[src/rtl/keypad_pkg.sv]
// rtl/keypad_pkg.sv - shared state type, key map and row constants for the keypad scanner
package keypad_pkg;

   typedef enum logic [1:0] {
      SCAN     = 2'd0,
      DEBOUNCE = 2'd1,
      HELD     = 2'd2,
      RELEASE  = 2'd3
   } state_t;

   // Row drive after reset: row 0 pulled low
   localparam logic [3:0] ROW_RESET = 4'b1110;

   // Entry index is row*4 + column; entry 0 sits in the least significant nibble.
   //   r0: 1 2 3 A   r1: 4 5 6 B   r2: 7 8 9 C   r3: E 0 F D
   localparam logic [63:0] KEY_MAP = 64'hDF0E_C987_B654_A321;

   function automatic logic [3:0] key_lookup(input logic [1:0] r, input logic [1:0] c);
      return KEY_MAP[{r, c, 2'b00} +: 4];
   endfunction

endpackage

[src/rtl/keypad_keymap.sv]
// rtl/keypad_keymap.sv - (row index, column pattern) to hex code lookup; KEYPAD_MULTIKEY_REJECT_EN rejects multi-column patterns
module keypad_keymap
   import keypad_pkg::*;
(
   input  logic [1:0] row_idx,
   input  logic [3:0] cols,
   output logic [3:0] code,
   output logic       reject
);

   logic [1:0] col_idx;

   // lowest-index set column wins
   always_comb begin
      col_idx = 2'd0;
      if (cols[0])
         col_idx = 2'd0;
      else if (cols[1])
         col_idx = 2'd1;
      else if (cols[2])
         col_idx = 2'd2;
      else if (cols[3])
         col_idx = 2'd3;
   end

   assign code = key_lookup(row_idx, col_idx);

`ifdef KEYPAD_MULTIKEY_REJECT_EN
   // more than one column set looks like a bounce or a chord; refuse it
   assign reject = (cols & (cols - 4'd1)) != 4'd0;
`else
   assign reject = 1'b0;
`endif

endmodule

[src/rtl/keypad_scanner.sv]
// rtl/keypad_scanner.sv - 4x4 keypad row scanner with press/release debounce and one strobe per press
module keypad_scanner
   import keypad_pkg::*;
#(
   parameter int SCAN_DIV        = 4096,
   parameter int DEBOUNCE_CYCLES = 65536
) (
   input  logic       clk,
   input  logic       reset,
   input  logic [3:0] col_sync,
   output logic [3:0] row,
   output logic [3:0] key,
   output logic       key_valid,
   output logic       key_held
);

   localparam int DW = $clog2(SCAN_DIV);
   localparam int SW = $clog2(DEBOUNCE_CYCLES);
   localparam logic [DW-1:0] DWELL_LAST  = DW'(SCAN_DIV - 1);
   localparam logic [SW-1:0] STABLE_LAST = SW'(DEBOUNCE_CYCLES - 1);

   state_t        state;
   logic [1:0]    r;
   logic [DW-1:0] dwell;
   logic [SW-1:0] stable;
   logic [3:0]    capture;
   logic [3:0]    code;
   logic          reject;

   keypad_keymap u_keymap (
      .row_idx (r),
      .cols    (capture),
      .code    (code),
      .reject  (reject)
   );

   // row drive follows the row index one cycle later
   always_ff @(posedge clk or negedge reset) begin
      if (!reset)
         row <= ROW_RESET;
      else
         row <= ~(4'b0001 << r);
   end

   // scan, debounce the press, hold, debounce the release
   always_ff @(posedge clk or negedge reset) begin
      if (!reset) begin
         state     <= SCAN;
         r         <= 2'd0;
         dwell     <= '0;
         stable    <= '0;
         capture   <= 4'h0;
         key       <= 4'h0;
         key_valid <= 1'b0;
         key_held  <= 1'b0;
      end else begin
         key_valid <= 1'b0;
         case (state)
            SCAN: begin
               if (dwell == DWELL_LAST) begin
                  dwell <= '0;
                  if (col_sync == 4'h0) begin
                     r <= r + 2'd1;
                  end else begin
                     capture <= col_sync;
                     stable  <= '0;
                     state   <= DEBOUNCE;
                  end
               end else begin
                  dwell <= dwell + DW'(1);
               end
            end
            DEBOUNCE: begin
               if (col_sync != capture || reject) begin
                  state <= SCAN;
                  r     <= r + 2'd1;
               end else if (stable == STABLE_LAST) begin
                  state     <= HELD;
                  key       <= code;
                  key_valid <= 1'b1;
                  key_held  <= 1'b1;
               end else begin
                  stable <= stable + SW'(1);
               end
            end
            HELD: begin
               // other keys on the locked row are ignored; only the captured columns count
               if ((col_sync & capture) == 4'h0) begin
                  state  <= RELEASE;
                  stable <= '0;
               end
            end
            RELEASE: begin
               if (col_sync != 4'h0) begin
                  state <= HELD;
               end else if (stable == STABLE_LAST) begin
                  state    <= SCAN;
                  r        <= r + 2'd1;
                  key_held <= 1'b0;
               end else begin
                  stable <= stable + SW'(1);
               end
            end
            default: state <= SCAN;
         endcase
      end
   end

endmodule

[config.mk]
export PLATFORM = asap7
export DESIGN_NAME = keypad_scanner
export DESIGN_NICKNAME = d
export VERILOG_FILES = /design/src/rtl/keypad_pkg.sv /design/src/rtl/keypad_keymap.sv /design/src/rtl/keypad_scanner.sv
export SDC_FILE = /design/constraint.sdc
export NUM_CORES = 1
export LEC_CHECK = 0
export BUFFER_PORTS_ARGS = -buffer_cell BUFx2_ASAP7_75t_R
export CORE_ASPECT_RATIO = 1.5
export CORE_UTILIZATION = 40
export CORNER = BC
export CTS_BUF_LIST = BUFx4_ASAP7_75t_R BUFx8_ASAP7_75t_R BUFx16f_ASAP7_75t_R
export DETAILED_ROUTE_END_ITERATION = 7
export GPL_ROUTABILITY_DRIVEN = 0
export GPL_TIMING_DRIVEN = 0
export PLACE_DENSITY_LB_ADDON = 0.12
export SLEW_MARGIN = 10
export SYNTH_ARGS = -nofsm -noshare
export SYNTH_HDL_FRONTEND = slang
export SYNTH_HIERARCHICAL = 1
export SYNTH_MINIMUM_KEEP_SIZE = 0
export SYNTH_SLANG_ARGS = --single-unit
[constraint.sdc]
# times in ps, capacitances in fF
create_clock -name clk -period 400 [get_ports clk]
set_input_delay 40 -clock clk [delete_from_list [all_inputs] [get_ports clk]]
set_output_delay 40 -clock clk [all_outputs]
set_load 1 [all_outputs]
==> impl_metrics.csv, run 1 <==
group,metric,value,unit
pwr,p_per_area,5150,nW/um^2
detailed_routing,wl_m2,261,um
cells_and_area,fill_cells,528,
critical_path,startpoint_type,"register",
pwr,vdd_drop_max,1.87,mV
cells_and_area,syn_to_final_growth,16.7,%
synth,synth.most_common_cell,"INVx1",
sta,relSlewSlack,52.4,%
synth,synth-seq-cells,46,
clock_network,cts_buffers,5,
sta,fin_skew,4.11,ps
grt,grt_usage,6.04,%
clock_network,cts_sinks,46,
pwr,p_seq_share,45.6,%
synth,ys_types,37,
clock_network,clk_latency,44,ps
detailed_routing,ant_nets,0,
floorplan,die_w,10.2,um
pwr,combPwrFrac,5.3,%
synth,synth-seq-area-share,43.4,%
critical_path,rrSetupSlack,140,ps
clock_network,clk_path_buf_depth,2,
clock_network,cts.repair.resized,0,
synth,ys_warn_count,33,
sta,hold_violations,0,
detailed_routing,route.detailed.drc,0,
critical_path,crit_path_end_kind,"register",
grt,grt_pass1_wl,1.13,mm
clock_network,cts_root_buf,"BUFx4",
pwr,power_leakage,24.0,nW
clock_network,cts_setup_buffers,0,
cells_and_area,n_antenna_cell,0,
synth,synth_area,40.2,um^2
pwr,finalPower,242,uW
sta,fmax,3840,MHz
synth,synth_top_cell_by_area,"DFFASRHQNx1",
synth,ys_top_cells_by_area,"DFFASRHQNx1, INVx1, XOR2x2, AO21x1, OR3x1",
flow_run,cap_violations,0,
cells_and_area,drive_above_1_share,25.4,%
grt,gr-total-overflow,0,
floorplan,core-area,99.1,um^2
clock_network,h-tree-depth,2,
sta,rsz0062_at_grt,"no",
place,hpwl,492,um
grt,grt_pass1_vias,2501,
cells_and_area,nNetsFinal,355,
floorplan,die-area,145,um^2
sta,maxSlewViolCount,0,
run_status,status,"complete, no violations",
pwr,internal_power,176,uW
pwr,p_clk_share,49.1,%
sta,min_period,260,ps
clock_network,cts_tree,"built",
detailed_routing,firstDrtPassIters,3,
critical_path,critPathRequiredTime,430,ps
synth,syn_inst,282,
detailed_routing,wl_m3,366,um
detailed_routing,wl_per_cell,1.55,um
sta,period_share,65.1,%
floorplan,die_y,14.3,um
synth,yosysTopAreaCellShare,43.4,%
floorplan,start_util,40.5,%
worst_hold_path,hold_class,"in2reg",
critical_path,crit_fanout,10,
detailed_routing,wl_m4,34,um
place,portBuffers,15,
detailed_routing,vias,2655,
critical_path,cp.arrival,290,ps
floorplan,rows,45,
sta,worst_pin_slew,152,ps
grt,grt_start_max_net_pins,47,
detailed_routing,drt_iter0_drc,65,
floorplan,ios,16,
detailed_routing,routed_wirelength,681,um
synth,yosys-top-cells-count,"INVx1, DFFASRHQNx1, AO21x1, OR3x1, AND3x1",
synth,synth_flop_cell,"DFFASRHQNx1",
synth,async_flop_share,100,%
synth,synth.avg_cell_area,0.142,um^2
clock_network,hold_buffers,0,
sta,final-setup-viol-count,0,
sta,setup_tns,0,ps
critical_path,critPathKind,"reg2reg",
detailed_routing,vias_per_cell,6.03,
pwr,switching_power,65.0,uW
pwr,switching_share,26.9,%
clock_network,clk_pin_slew,21,ps
==> stage by stage <==
step	cells	area, um^2	util (%)	hold WS (ps)	setup slack [ps]
finish	440	46.9	47.3	10.7	140
global route	440	46.9	47.3	10.1	136
CTS	440	46.9	47.3	11.3	144
detailed placement	432	45.9	46.3	41.1	147
global placement	432	45.9	46.3	40.0	146
floorplan	327	42.1	-	14.2	166
==> flip-flops by register name (all words and copies together), names as in the netlist <==
name	count
key_held	1
state	2
stable	16
key_valid	1
key	4
r	2
dwell	12
row	4
capture	4
==> logic make-up (layout without fill, tap and decap cells) <==
family / Yosys count / after routing / share of synthesized area, %
AND/OR/NAND/NOR: 94 / 94 / 22.1
buffers and inverters: 63 / 86 / 8.42
flip-flops: 46 / 46 / 43.4
XOR/XNOR: 15 / 15 / 5.99
AO/OA/AOI/OAI: 62 / 62 / 19.8
other: 2 / 47 / 0.218
==> final timing paths <==
path	start	to	cells after the start
max reg2reg	stable[0]	stable[9]	7
min	col_sync[0]	capture[0]	2
max	stable[0]	stable[9]	7
max in group asynchronous	reset	row[1]	1
min in group asynchronous	reset	stable[4]	1
min reg2reg	stable[15]	stable[15]	1
==> worst max-delay path, stage by stage, from the launching register on <==
cell and delay, ps:
DFFASRHQNx1 60, OR5x1 47, OR3x2 34, OA21x2 20
BUFx6f 14, AOI22x1 19, BUFx6f 20, AO221x2 25
==> power by group through the flow <==
stage,sequential [mW],combinational [mW],clock (mW)
floorplan,0.114,0.00712,0
global route,0.110,0.0138,0.125
finish,0.110,0.0127,0.119
detailed placement,0.114,0.0128,0
global placement,0.114,0.0127,0
CTS,0.110,0.0128,0.121
==> final cells by class <==
| class | instances | area [um^2] | area share [%] |
|---|---|---|---|
| sequential | 46 | 17.4 | 37.2 |
| inverter | 48 | 2.11 | 4.51 |
| clock buffer | 8 | 1.04 | 2.21 |
| timing repair buffer | 15 | 1.09 | 2.33 |
| tie | 47 | 2.06 | 4.38 |
| multi-input combinational | 171 | 19.3 | 41.1 |
| tap | 90 | 2.62 | 5.60 |
| buffer | 15 | 1.27 | 2.71 |
==> placed cells by master, fill, tap and decap left out, drive strengths merged <==
cell	Yosys	final
NAND3	1	1
OR5	4	4
AO211	1	1
OA222	1	1
OA21	5	5
AOI21	2	2
DFFASRHQN	46	46
NOR3	3	3
OR3	19	19
AND5	2	2
AND2	5	5
AO31	4	4
OR2	7	7
AND3	16	16
AOI211	2	2
INV	48	48
OR4	8	8
TIELO	1	1
NAND2	9	9
AND4	5	5
TIEHI	1	46
XOR2	12	12
OAI21	7	7
OA211	4	4
AOI22	3	3
AO21	18	18
XNOR2	3	3
BUF	15	38
OA22	2	2
AO22	2	2
NOR2	15	15
AO221	11	11
==> metal layers <==
metal  share of wire (%)  global-route usage, %  vias up
M2                    38                   13.1     1519
M3                    54                   12.5       65
M5                   2.8                   2.21        0
M4                   5.0                   1.58       16
M7                     0                      0        -
M1                     -                      -     1055
M6                     0                      0        0
Note: power is estimated with default switching activity, not from simulation.
==> inputs of run 2 (changes only) <==
clock period = 250 ps   (was 400 ps; I/O delays follow)
==> run 2 against run 1 <==
  * Hold slack got worse by 3.2 ps
  * Critical path depth stayed put
  * Largest power group unchanged
  * First-iteration DRC count is 7.7% lower
  * Non-clock buffer count rose by 8
  * Cell count is 1.8% higher
  * Clock skew increased by 0.061 ps
  * Cell area is 1.4% higher
  * Highest routed layer unchanged
==> impl_metrics.csv, run 2 (same netlist as run 1, synthesis figures left out) <==
group,metric,value,unit
detailed_routing,route.detailed.drc,0,
floorplan,die_w,10.2,um
grt,grt_start_max_net_pins,47,
cells_and_area,n_antenna_cell,0,
detailed_routing,wl_m3,367,um
critical_path,crit_fanout,10,
floorplan,die-area,145,um^2
pwr,power_leakage,24.8,nW
floorplan,rows,45,
pwr,p_seq_share,45.5,%
grt,gr-total-overflow,0,
cells_and_area,nNetsFinal,363,
pwr,switching_share,26.8,%
critical_path,crit_chain,"OR3x1 -> OR3x1 -> OA21x2 -> BUFx6f -> AOI22x1 -> BUFx6f -> AO221x2",
place,hpwl,492,um
pwr,p_per_area,8140,nW/um^2
pwr,finalPower,387,uW
clock_network,clk_latency,44,ps
critical_path,cp.arrival,276,ps
sta,fin_skew,4.17,ps
detailed_routing,wl_m4,37,um
place,dp_cells,432,
cells_and_area,final_common_cell,"INVx1",
clock_network,h-tree-depth,2,
floorplan,die_y,14.3,um
pwr,internal_power,283,uW
cells_and_area,regMostFlops,"stable",
grt,grt_pass1_vias,2553,
sta,relSlewSlack,52.6,%
detailed_routing,wl_m2,258,um
cells_and_area,largest_reg_flops,16,
clock_network,cts_buffers,5,
detailed_routing,vias_per_cell,6.02,
clock_network,cts.repair.resized,0,
pwr,vdd_drop_max,3.00,mV
detailed_routing,firstDrtPassIters,3,
cells_and_area,drive_above_1_share,27.1,%
flow_run,cap_violations,0,
place,preCtsSetupSlack,-2.97,ps
clock_network,cts_root_buf,"BUFx4",
detailed_routing,wl_per_cell,1.52,um
sta,rsz0062_at_grt,"no",
critical_path,critPathKind,"reg2reg",
place,portBuffers,15,
clock_network,cts_sinks,46,
grt,grt_usage,6.09,%
detailed_routing,ant_nets,0,
floorplan,start_util,40.5,%
detailed_routing,drt_iter0_drc,60,
floorplan,ios,16,
pwr,p_clk_share,48.9,%
cells_and_area,design_area,47.5,um^2
cells_and_area,layout_common_cells,"INVx1, DFFASRHQNx1, TIEHIx1, BUFx2",
cells_and_area,syn_to_final_growth,18.3,%
pwr,switching_power,104,uW
place,postPlaceCellArea,45.9,um^2
sta,fin_ws,4.90,ps
critical_path,cp_top_family,"simple AND/OR/NAND/NOR gates",
worst_hold_path,hold_class,"in2reg",
grt,grt_pass1_wl,1.14,mm
cells_and_area,fill_cells,523,
clock_network,clk_path_buf_depth,2,
clock_network,cts_tree,"built",
critical_path,startpoint_type,"register",
pwr,combPwrFrac,5.6,%
sta,period_share,98.0,%
floorplan,core-area,99.1,um^2
detailed_routing,vias,2695,
cells_and_area,largestRegisters,"stable: 16 flops, dwell: 12 flops",
cells_and_area,instances_no_fill,448,
critical_path,slowest_delay,59,ps
sta,maxSlewViolCount,0,
sta,fmax,4080,MHz
run_status,status,"complete, no violations",
critical_path,critPathRequiredTime,281,ps
sta,final-setup-viol-count,0,
sta,hold_violations,0,
sta,min_period,245,ps
clock_network,clk_pin_slew,22,ps
critical_path,critical_path_buf_inv_count,2,
critical_path,slowest_stage,"DFFASRHQNx1",
detailed_routing,routed_wirelength,682,um
critical_path,crit_path_end_kind,"register",
sta,worst_pin_slew,152,ps
[run 2: cell count changes in the layout (fill, tap and decap cells not counted)]
cell / before / now
BUFx2: 26 / 30
BUFx3: 2 / 6
[run 2: path summary, 6_finish.rpt]
| path | startpoint | endpoint | slack [ps] | cells past startpoint |
|---|---|---|---|---|
| max in group asynchronous | reset | row[1] | 183 | 1 |
| min in group asynchronous | reset | stable[4] | 9 | 1 |
| min reg2reg | stable[15] | stable[15] | 41 | 1 |
| max reg2reg | stable[12] | stable[10] | 5 | 7 |
| max | stable[12] | stable[10] | 5 | 7 |
| min | col_sync[0] | capture[0] | 7 | 3 |
[run 2: area by class of cell]
| type | count | area, um^2 | share of cell area, % |
|---|---|---|---|
| Multi-Input combinational cell | 171 | 19.3 | 40.5 |
| Sequential cell | 46 | 17.4 | 36.7 |
| Tap cell | 90 | 2.62 | 5.52 |
| Inverter | 48 | 2.11 | 4.45 |
| Tie cell | 47 | 2.06 | 4.33 |
| Timing Repair Buffer | 23 | 1.74 | 3.65 |
| Buffer | 15 | 1.27 | 2.67 |
| Clock buffer | 8 | 1.04 | 2.18 |
[run 2: metal layers]
layer	up-vias	part of all wire [%]	track usage [%]
M7	-	0	0
M1	1071	-	-
M4	15	5.4	1.58
M5	0	2.8	2.21
M2	1529	38	13.0
M6	0	0	0
M3	80	54	12.8
[run 2: repair_timing]
action	in CTS	in global routing
hold buffers	4	0
setup endpoints to repair	6	0
setup buffers	4	0
hold endpoints to repair	4	0
[run 2: metrics by stage]
| stage | hold WS (ps) | setup TNS (ps) | utilization, % |
|---|---|---|---|
| 4_1_cts | 8.19 | 0 | 48.0 |
| 6_report | 7.49 | 0 | 48.0 |
| 3_3_place_gp | 40.0 | -17.2 | 46.3 |
| 2_1_floorplan | -0.792 | 0 | - |
| 3_5_place_dp | 41.1 | -12.5 | 46.3 |
| 5_1_grt | 7.25 | 0 | 48.0 |
[run 2: power groups by stage]
stage               logic [mW]  clock network, mW  registers (mW)
CTS                     0.0218              0.194           0.176
floorplan               0.0114                  0           0.182
detailed placement      0.0204                  0           0.182
global route            0.0235              0.200           0.176
global placement        0.0203                  0           0.182
finish                  0.0217              0.189           0.176
[run 2: worst min-delay path, cell delays in order]
cell	delay [ps]
BUFx2	10
BUFx2	15
AO21x1	15
==> inputs of run 3 (changes only) <==
BUFFER_PORTS_ARGS = -buffer_cell BUFx3_ASAP7_75t_R   (was -buffer_cell BUFx2_ASAP7_75t_R)
CORE_MARGIN = 1.5   (was not set)
HOLD_SLACK_MARGIN = 2.0   (was not set)
==> run 3 against run 2 <==
  * Sequential share of layout area down 0.22 points
  * Critical path depth did not move
  * First-iteration DRC count rose by 47%
  * Clock power decreased by 20%
  * Worst setup slack better by 2.6 ps
==> impl_metrics.csv, run 3 (same netlist as run 1, synthesis figures left out) <==
group,metric,value,unit
cells_and_area,seqCellArea,17.4,um^2
detailed_routing,route.detailed.drc,0,
critical_path,cp_top_family,"simple AND/OR/NAND/NOR gates",
detailed_routing,drt_iter0_drc,88,
grt,grt_pass1_wl,1.17,mm
flow_run,cap_violations,0,
detailed_routing,vias_per_cell,6.09,
clock_network,clk_path_buf_depth,2,
critical_path,cp.arrival,274,ps
worst_hold_path,hold_class,"in2async",
cells_and_area,nNetsFinal,368,
sta,maxSlewViolCount,0,
floorplan,start_util,40.5,%
critical_path,cp.depth,7,
cells_and_area,syn_to_final_growth,19.1,%
clock_network,clk_pin_slew,19,ps
critical_path,critPathKind,"reg2reg",
sta,worst_pin_slew,129,ps
sta,period_share,97.0,%
cells_and_area,n_antenna_cell,0,
sta,relSlewSlack,59.8,%
pwr,p_clk_share,43.0,%
sta,hold_violations,0,
floorplan,rows,45,
critical_path,crit_path_end_kind,"register",
pwr,switching_share,28.9,%
grt,gr-total-overflow,0,
critical_path,ff2ff_path_depth,7,
floorplan,core-area,99.1,um^2
detailed_routing,routed_wirelength,691,um
sta,rsz0062_at_grt,"no",
pwr,switching_power,101,uW
cells_and_area,regMostFlops,"stable",
detailed_routing,vias,2748,
run_status,status,"complete, no violations",
critical_path,critical_path_buf_inv_count,2,
clock_network,cts.repair.resized,0,
cells_and_area,largestRegisters,"stable: 16 flops, dwell: 12 flops",
grt,grt_start_max_net_pins,47,
cells_and_area,multi_input_area,19.3,um^2
detailed_routing,wl_m2,252,um
sta,setup_tns,0,ps
pwr,combPwrFrac,6.8,%
pwr,p_per_area,7340,nW/um^2
pwr,vdd_drop_max,2.48,mV
clock_network,cts_buffers,5,
clock_network,clk_latency,44,ps
sta,min_period,242,ps
clock_network,h-tree-depth,2,
cells_and_area,fill_cells,556,
place,hpwl,508,um
floorplan,die-area,171,um^2
detailed_routing,wl_m3,384,um
floorplan,die_w,11.2,um
floorplan,ios,16,
detailed_routing,firstDrtPassIters,3,
pwr,power_leakage,25.4,nW
critical_path,slowest_stage,"DFFASRHQNx1",
clock_network,cts_sinks,46,
floorplan,die_y,15.3,um
pwr,internal_power,250,uW
detailed_routing,wl_m4,37,um
sta,final-setup-viol-count,0,
critical_path,slowest_delay,57,ps
grt,grt_usage,5.25,%
clock_network,cts_tree,"built",
cells_and_area,largest_reg_flops,16,
detailed_routing,wl_per_cell,1.53,um
critical_path,startpoint_type,"register",
cells_and_area,drive_above_1_share,27.7,%
pwr,p_seq_share,50.2,%
cells_and_area,final_common_cell,"INVx1",
cells_and_area,layout_common_cells,"INVx1, DFFASRHQNx1, TIEHIx1, BUFx3",
pwr,finalPower,351,uW
detailed_routing,ant_nets,0,
sta,fin_skew,3.13,ps
sta,fmax,4120,MHz
critical_path,crit_chain,"OR3x1 -> OR3x1 -> OA21x2 -> BUFx6f -> AOI22x1 -> BUFx6f -> AO221x2",
grt,grt_pass1_vias,2598,
clock_network,cts_root_buf,"BUFx4",
place,portBuffers,15,
critical_path,crit_fanout,10,
critical_path,critPathRequiredTime,281,ps
-- run 3: changes by cell type in the layout (fill, tap and decap cells not counted), sizes merged --
cell / before / now
BUF: 46 / 49
-- run 3: repair_timing --
item	CTS	global route
pin swaps	0	1
cloned	0	0
endpoints found under the hold margin	40	0
setup endpoints to repair	6	5
setup buffers	4	4
hold buffers	5	0
-- run 3: per-layer routing --
metal	track usage, %	vias up	share of wire, %
M4	1.50	16	5.4
M2	10.5	1567	36
M1	-	1079	-
M7	0	-	0
M6	0	0	0
M3	11.7	86	56
M5	1.62	0	2.5
-- run 3: worst paths after layout --
check,start,to,slack (ps)
worst min-delay path,reset,stable[4],0.1
worst max register to register,stable[11],stable[14],8
min in group clk,col_sync[0],capture[0],8
worst max-delay path,stable[11],stable[14],8
max in group asynchronous,reset,row[2],195
worst min register to register,stable[15],stable[15],41
-- run 3: metrics by stage --
step | setup WS (ps) | utilization, % | hold slack [ps] | cells | cell area, um^2
final | 7.51 | 48.3 | 0.123 | 451 | 47.8
after global routing | 1.51 | 48.3 | 6.59 | 451 | 47.8
after CTS | 5.75 | 47.9 | 6.74 | 447 | 47.5
after detailed placement | -2.98 | 46.5 | 40.8 | 432 | 46.1
after global placement | -3.87 | 46.5 | 40.1 | 432 | 46.1
after floorplan | 15.9 | - | -0.792 | 327 | 42.1
-- run 3: cell type report --
cell class                      instances  share of cell area, %
Tie cell                               47                   4.30
Sequential cell                        46                   36.5
Multi-Input combinational cell        171                   40.3
Clock buffer                            6                   1.43
Buffer                                 15                   2.65
Timing Repair Buffer                   28                   4.97
Inverter                               48                   4.42
Tap cell                               90                   5.49
-- run 3: power groups by stage --
stage | Sequential, mW | Combinational, mW | Clock, mW
after floorplan | 0.182 | 0.0114 | 0
after global placement | 0.182 | 0.0210 | 0
after detailed placement | 0.182 | 0.0211 | 0
after CTS | 0.176 | 0.0228 | 0.155
after global routing | 0.176 | 0.0257 | 0.161
final | 0.176 | 0.0240 | 0.151
-- run 3: worst reg2reg max path: cells and delay by family (launching register included) --
| family | cells | stage delay [ps] |
|---|---|---|
| AOI/OAI and AO/OA | 3 | 69 |
| and+or+nand+nor | 2 | 70 |
| DFF | 1 | 57 |
| buffers and inverters | 2 | 36 |
